### config.mk
export PLATFORM = ihp-sg13g2
export DESIGN_NAME = riscv_multicycle_controller
export DESIGN_NICKNAME = d
export VERILOG_FILES = /design/src/rtl/riscv_multicycle_controller.sv
export SDC_FILE = /design/constraint.sdc
export NUM_CORES = 1
export LEC_CHECK = 0
export ABC_AREA = 1
export BUFFER_PORTS_ARGS = -buffer_cell sg13g2_buf_2
export CAP_MARGIN = 20
export CELL_PAD_IN_SITES_DETAIL_PLACEMENT = 2
export CELL_PAD_IN_SITES_GLOBAL_PLACEMENT = 2
export CORE_UTILIZATION = 23
export DETAILED_ROUTE_END_ITERATION = 8
export PLACE_DENSITY_LB_ADDON = 0.15
export SYNTH_ARGS = -nofsm -noshare
export SYNTH_HDL_FRONTEND = slang
export SYNTH_SLANG_ARGS = --single-unit
### constraint.sdc
create_clock -name clk -period 1 [get_ports clk]
set_input_delay 0.2 -clock clk [delete_from_list [all_inputs] [get_ports clk]]
set_output_delay 0.2 -clock clk [all_outputs]
set_load 0.1 [all_outputs]
### src/rtl/riscv_multicycle_controller.sv
// Multicycle RV32 control FSM: sequences fetch/decode/execute/writeback
// and drives datapath mux selects, ALU operation and write strobes.
// Optional feature macro: CTRL_TRAP_EN. When it is defined, an illegal
// instruction parks the FSM in TRAP with illegal_instr high until reset.
// When it is undefined, an illegal instruction retires as a NOP in DECODE.
module riscv_multicycle_controller (
  input  logic       clk,
  input  logic       rst,
  input  logic [6:0] OP,
  input  logic [2:0] funct3,
  input  logic [6:0] funct7,
  input  logic       Zero,
  output logic       regWrite,
  output logic       PCWrite,
  output logic       AdrSrc,
  output logic       MemWrite,
  output logic       IRWrite,
  output logic       WD3Src,
  output logic       PC4Write,
  output logic [1:0] ResultSrc,
  output logic [1:0] ALUSrcA,
  output logic [1:0] ALUSrcB,
  output logic [2:0] ImmSrc,
  output logic [2:0] ALUControl,
  output logic       instr_done
`ifdef CTRL_TRAP_EN
  ,
  output logic       illegal_instr
`endif
);

  typedef enum logic [3:0] {
    S_FETCH, S_DECODE, S_MEMADR, S_MEMREAD, S_MEMWB, S_MEMWRITE, S_EXECR,
    S_EXECI, S_ALUWB, S_BRANCH, S_JUMP1, S_JUMP2, S_LUI, S_TRAP
  } state_t;

  localparam logic [6:0] OP_LOAD  = 7'b0000011;
  localparam logic [6:0] OP_STORE = 7'b0100011;
  localparam logic [6:0] OP_R     = 7'b0110011;
  localparam logic [6:0] OP_I     = 7'b0010011;
  localparam logic [6:0] OP_BR    = 7'b1100011;
  localparam logic [6:0] OP_JAL   = 7'b1101111;
  localparam logic [6:0] OP_JALR  = 7'b1100111;
  localparam logic [6:0] OP_LUI   = 7'b0110111;

`ifdef CTRL_TRAP_EN
  localparam state_t ILL_NEXT = S_TRAP;
`else
  localparam state_t ILL_NEXT = S_FETCH;
`endif

  state_t state, state_nxt;

  logic is_load, is_store, is_r, is_i, is_br, is_jal, is_jalr, is_lui;
  logic op_known, f3_legal, illegal;
  logic [2:0] alu_sel;
  logic unused_f7;

  assign is_load  = (OP == OP_LOAD);
  assign is_store = (OP == OP_STORE);
  assign is_r     = (OP == OP_R);
  assign is_i     = (OP == OP_I);
  assign is_br    = (OP == OP_BR);
  assign is_jal   = (OP == OP_JAL);
  assign is_jalr  = (OP == OP_JALR);
  assign is_lui   = (OP == OP_LUI);
  assign op_known = is_load | is_store | is_r | is_i | is_br | is_jal | is_jalr | is_lui;
  assign unused_f7 = ^{funct7[6], funct7[4:0]};

  // ALU operation from funct3; funct7[5] selects sub only for register-register ops
  always_comb begin
    f3_legal = 1'b1;
    alu_sel  = 3'b000;
    case (funct3)
      3'b000:  alu_sel = (is_r && funct7[5]) ? 3'b001 : 3'b000;
      3'b111:  alu_sel = 3'b010;
      3'b110:  alu_sel = 3'b011;
      3'b100:  alu_sel = 3'b100;
      3'b010:  alu_sel = 3'b101;
      default: f3_legal = 1'b0;
    endcase
  end

  assign illegal = !op_known || ((is_r || is_i) && !f3_legal);

  // State register; asynchronous reset returns to FETCH
  always_ff @(posedge clk or negedge rst) begin
    if (!rst) state <= S_FETCH;
    else      state <= state_nxt;
  end

  // Next-state sequencing
  always_comb begin
    state_nxt = S_FETCH;
    case (state)
      S_FETCH:  state_nxt = S_DECODE;
      S_DECODE: begin
        if (illegal)                   state_nxt = ILL_NEXT;
        else if (is_load || is_store)  state_nxt = S_MEMADR;
        else if (is_r)                 state_nxt = S_EXECR;
        else if (is_i)                 state_nxt = S_EXECI;
        else if (is_br)                state_nxt = S_BRANCH;
        else if (is_jal || is_jalr)    state_nxt = S_JUMP1;
        else                           state_nxt = S_LUI;
      end
      S_MEMADR:  state_nxt = is_load ? S_MEMREAD : S_MEMWRITE;
      S_MEMREAD: state_nxt = S_MEMWB;
      S_EXECR,
      S_EXECI:   state_nxt = S_ALUWB;
      S_JUMP1:   state_nxt = S_JUMP2;
      S_TRAP:    state_nxt = S_TRAP;
      default:   state_nxt = S_FETCH;
    endcase
  end

  // Per-state outputs; everything is held low while reset is asserted
  always_comb begin
    regWrite   = 1'b0;
    PCWrite    = 1'b0;
    AdrSrc     = 1'b0;
    MemWrite   = 1'b0;
    IRWrite    = 1'b0;
    WD3Src     = 1'b0;
    PC4Write   = 1'b0;
    ResultSrc  = 2'b00;
    ALUSrcA    = 2'b00;
    ALUSrcB    = 2'b00;
    ImmSrc     = 3'b000;
    ALUControl = 3'b000;
    instr_done = 1'b0;
`ifdef CTRL_TRAP_EN
    illegal_instr = 1'b0;
`endif
    if (rst) begin
      case (state)
        S_FETCH: begin
          IRWrite = 1'b1; ALUSrcB = 2'b10; ResultSrc = 2'b10; PCWrite = 1'b1;
        end
        S_DECODE: begin
          ALUSrcA = 2'b01; ALUSrcB = 2'b01; ImmSrc = 3'b010;
`ifndef CTRL_TRAP_EN
          instr_done = illegal;
`endif
        end
        S_MEMADR: begin
          ALUSrcA = 2'b10; ALUSrcB = 2'b01; ImmSrc = is_store ? 3'b001 : 3'b000;
        end
        S_MEMREAD: AdrSrc = 1'b1;
        S_MEMWB: begin
          ResultSrc = 2'b01; regWrite = 1'b1; instr_done = 1'b1;
        end
        S_MEMWRITE: begin
          AdrSrc = 1'b1; MemWrite = 1'b1; instr_done = 1'b1;
        end
        S_EXECR: begin
          ALUSrcA = 2'b10; ALUControl = alu_sel;
        end
        S_EXECI: begin
          ALUSrcA = 2'b10; ALUSrcB = 2'b01; ALUControl = alu_sel;
        end
        S_ALUWB: begin
          regWrite = 1'b1; instr_done = 1'b1;
        end
        S_BRANCH: begin
          ALUSrcA = 2'b10; ALUControl = 3'b110; PCWrite = Zero; instr_done = 1'b1;
        end
        S_JUMP1: begin
          ALUSrcA = 2'b01; ALUSrcB = 2'b10; ResultSrc = 2'b10; PC4Write = 1'b1;
        end
        S_JUMP2: begin
          ALUSrcA  = is_jalr ? 2'b10 : 2'b01;
          ImmSrc   = is_jalr ? 3'b000 : 3'b011;
          ALUSrcB  = 2'b01; ResultSrc = 2'b10; PCWrite = 1'b1;
          regWrite = 1'b1; WD3Src = 1'b1; instr_done = 1'b1;
        end
        S_LUI: begin
          ImmSrc = 3'b100; ResultSrc = 2'b11; regWrite = 1'b1; instr_done = 1'b1;
        end
`ifdef CTRL_TRAP_EN
        S_TRAP: illegal_instr = 1'b1;
`endif
        default: ;
      endcase
    end
  end

endmodule

==> results_dict.tcl, run 1 <==
set metrics [dict create \
    ctsHoldBuffers 0 \
    cts.htree.levels 1 \
    cts.path.max_buffers 2 \
    status "stopped before the end" \
    antenna_found_initial 0 \
    syn_area_sq_mm 0.00116 \
    numCtsBuffers 3 \
    place.gp.congestion 0.516 \
    synth_nets 139 \
    haltStage "global routing (5_1_grt)" \
    ys_types 20 \
    grt_max_degree 8 \
    io_pins 40 \
    port_buffers 33 \
    dp_hpwl_microns 5340 \
    toolErrorMsg "[ERROR DPL-0033] detailed placement checks failed during check placement." \
    ys_warn_count 1 \
    die_y_microns 106 \
    syn_area_per_cell_sq_um 9.76 \
    worstEndpointGrtRepair "ALUSrcA[1]" \
    rows 18 \
    die_w_microns 106 \
    synth-seq-cells 4 \
    clock_sinks 4 \
    cts_root_buffer "buf_4" \
    start_util_pct 24.2 \
    worstEpCategory "output port" \
    netlist_instances 119 \
    ys_seq_area_share_pct 16.9 \
]
==> stage by stage <==
stage / utilization (%) / instances / cell area, sq um / worst slack, ps
floorplan: - / 119 / 1250 / -625
global placement: 56.8 / 212 / 2730 / -142
detailed placement: 56.8 / 212 / 2730 / -294
CTS: 60.7 / 225 / 2920 / -334
==> cells in the mapped netlist <==
cell	instances	area, sq um
o21ai_1	10	90.7
inv_2	8	58.1
nand2_2	3	32.7
nand2b_1	2	18.1
nor2_2	8	87.1
dfrbpq_1	4	196
nor4_1	1	10.9
nor3_2	2	32.7
nand3_1	11	99.8
a21o_1	1	12.7
and2_1	1	9.07
a21oi_2	2	29.0
nand4_1	2	21.8
xnor2_1	1	14.5
a21oi_1	8	72.6
nand2_1	14	102
inv_4	1	10.9
inv_1	19	103
nor2_1	17	123
nor3_1	4	36.3
==> what timing repair did <==
item	CTS
setup endpoints to repair	24
pin swaps	12
setup buffers	11
gates resized for setup	23
==> logic make-up after synthesis <==
family | after synthesis | synth area share, %
DFF | 4 | 16.9
and+or+nand+nor | 65 | 49.4
xor gates and xnor gates | 1 | 1.25
buffers and inverters | 28 | 14.8
AOI/OAI and AO/OA | 21 | 17.7
==> inputs of run 2 (changes only) <==
--- a/config.mk
+++ b/config.mk
@@ -8,10 +8,9 @@
 export ABC_AREA = 1
 export BUFFER_PORTS_ARGS = -buffer_cell sg13g2_buf_2
 export CAP_MARGIN = 20
-export CELL_PAD_IN_SITES_DETAIL_PLACEMENT = 2
-export CELL_PAD_IN_SITES_GLOBAL_PLACEMENT = 2
-export CORE_UTILIZATION = 23
+export CORE_AREA = 18 18 109 112
 export DETAILED_ROUTE_END_ITERATION = 8
+export DIE_AREA = 0 0 127 130
 export PLACE_DENSITY_LB_ADDON = 0.15
 export SYNTH_ARGS = -nofsm -noshare
 export SYNTH_HDL_FRONTEND = slang
==> results_dict.tcl, run 2 <==
set metrics [dict create \
    layout_min_cycle_time_ps 1300 \
    fill_cells 559 \
    clock_skew_ps 2.07 \
    final_common_cell "buf_1" \
    min_period_over_period_pct 130 \
    cts.htree.levels 1 \
    netlist_instances 119 \
    clkLatencyLatePin_ps 160 \
    status "finished with violations" \
    switching_share_pct 43.6 \
    violations "negative setup slack" \
    ys_warn_count 1 \
    drv_fanout 0 \
    synth_top_flop_cell "dfrbpq_1" \
    vias_per_cell 4.67 \
    ys_seq_area_share_pct 16.9 \
    cts_tree "built" \
    cp_max_fo 3 \
    fin_ws_ps -301 \
    reg_top3 "state: 4 flops" \
    p_total_w 0.00188 \
    nets 257 \
    grt_max_degree 8 \
    synth_area_leaders "dfrbpq_1, nor2_1, inv_1" \
    synth_common_cells "inv_1, nor2_1, nand2_1" \
    drt_iter0_markers 68 \
    place.gp.congestion 0.501 \
    synth.most_common_cell "inv_1" \
    clock_sinks 4 \
    dr.max_layer_used "Metal4" \
    ctsHoldBuffers 0 \
    power.switching_w 0.000821 \
    dr.pass1.iters 5 \
    wl_metal2_microns 2750 \
    peakVddDrop_uv 2290 \
    wire_per_inst_microns 19.0 \
    numCtsBuffers 3 \
    rsz0062_at_grt "true" \
    wl_metal4_microns 24 \
    slew_headroom_pct 91.3 \
    dp_hpwl_microns 3690 \
    hold_viol_final 0 \
    ant_nets 0 \
    syn_area_per_cell_sq_um 9.76 \
    reg2regPathDepth 10 \
    largest_register_ffs 4 \
    cts.path.max_buffers 2 \
    final_util_pct 37.3 \
    reg2reg_slack_ps -30 \
    max_freq_mhz 769 \
    die_area_sq_mm 0.0165 \
    regMostFlops "state" \
    min_path_type "in -> reg" \
    ys_types 20 \
    power.static_leakage_nw 358 \
    power.density_mw_per_mm2 614 \
    start_util_pct 14.1 \
    critPathLaunchType "flop" \
    num_vias 1103 \
    final_cell_mix "buf_1, buf_2, buf_16" \
    setup_viol 23 \
    core-area_sq_mm 0.00823 \
    dr_wl_metal3_microns 1710 \
    p_seq_share_pct 15.4 \
    r2r_start "state[0]" \
    r2r-end "state[2]" \
    pwr-share-clk_pct 8.8 \
    die_y_microns 130 \
    io_pins 40 \
    area_growth_pct 164 \
    slew_viol_final 0 \
    critical_path_arrival_ps 1100 \
    syn_area_sq_mm 0.00116 \
    tap_cells 0 \
    grt_pass1_vias 1186 \
    crit_required_ps 800 \
    antenna_cells 0 \
    drc 0 \
    whs_ps 381 \
    grt_overflow_total 0 \
    track_usage_pct 3.76 \
    worst_slew_pin_slew_ps 217 \
    synthDominantCellAreaShare_pct 16.9 \
    port_buffers 33 \
    critical_path_class "reg -> out" \
    synth_nets 139 \
    antenna_found_initial 0 \
    grt_pass1_wl_microns 7030 \
    drive_gt1_share_pct 48.7 \
    synth-seq-cells 4 \
    crit_end "instr_done" \
    p_comb_share_pct 75.8 \
    cp-end-kind "output pin" \
    wl_microns 4480 \
    cts_root_buffer "buf_4" \
    synth_top_area_cell "dfrbpq_1" \
    cts.reportedPaths.clkPinSlew_ps 30 \
    internal_power_w 0.00106 \
    die_w_microns 127 \
    rows 24 \
    drv_cap 0 \
    setup.worst_path.start "state[3]" \
]
[run 2: cell counts after synthesis]
Identical to the previous run, type by type.
[run 2: cell type report]
cell class	count	area, sq um	area share [%]
clock buffers	4	50.8	1.66
multi-input cells	87	909	29.6
flip-flops and latches	4	203	6.63
repair buffers	113	1720	56.0
inverters	28	187	6.09
[run 2: worst min-delay path by stage]
stage	depth (start not counted)	slack, ps	endpoint	from
2_1_floorplan	0	300	state[2]	rst
3_3_place_gp	3	450	state[3]	state[1]
3_5_place_dp	3	440	state[3]	state[1]
4_1_cts	5	380	state[1]	OP[5]
5_1_grt	5	400	state[1]	OP[5]
6_report	4	380	state[2]	OP[4]
[run 2: per-stage QoR]
step	area [sq um]	setup slack [ps]	setup TNS, ps	std cells
after floorplan	1250	-625	-5030	119
after global placement	2790	-158	-1830	218
after detailed placement	2790	-155	-1870	218
after CTS	2980	-275	-4460	231
after global routing	3070	-386	-6630	236
final	3070	-301	-5010	236
[run 2: timing repair]
| item | 4_1_cts | 5_1_grt |
|---|---|---|
| resized for setup | 18 | 13 |
| hold endpoints to repair | 0 | 0 |
| pin swaps | 12 | 14 |
| setup buffers | 11 | 9 |
| setup endpoints to repair | 21 | 23 |
[run 2: critical path: stages (launching register included)]
cell and delay, ps:
dfrbpq_2 200, inv_2 30, nor2_2 70, nand3_1 110, buf_2 110, buf_1 70
o21ai_1 70, nor3_2 70, a21oi_2 100, buf_16 110
[run 2: power groups by stage]
stage | combinational, W | clock, W | sequential (W)
2_1_floorplan | 0.000605 | 0 | 0.000291
3_3_place_gp | 0.00129 | 0 | 0.000290
3_5_place_dp | 0.00129 | 0 | 0.000290
4_1_cts | 0.00135 | 0.000168 | 0.000289
5_1_grt | 0.00150 | 0.000181 | 0.000291
6_report | 0.00143 | 0.000167 | 0.000290
[run 2: kinds of logic (layout without fill, tap and decap cells)]
family / Yosys count / count (layout) / synth area share [%]
simple gates: 65 / 65 / 49.4
flops: 4 / 4 / 16.9
xor+xnor: 1 / 1 / 1.25
buf+inv: 28 / 145 / 14.8
compound gates: 21 / 21 / 17.7
[run 2: per-layer routing]
metal | track usage, % | up-vias
Metal4 | 0 | 0
Metal1 | - | 613
Metal3 | 5.28 | 12
Metal2 | 10.3 | 478
Metal5 | 0 | -
(Power assumes the default switching activity.)
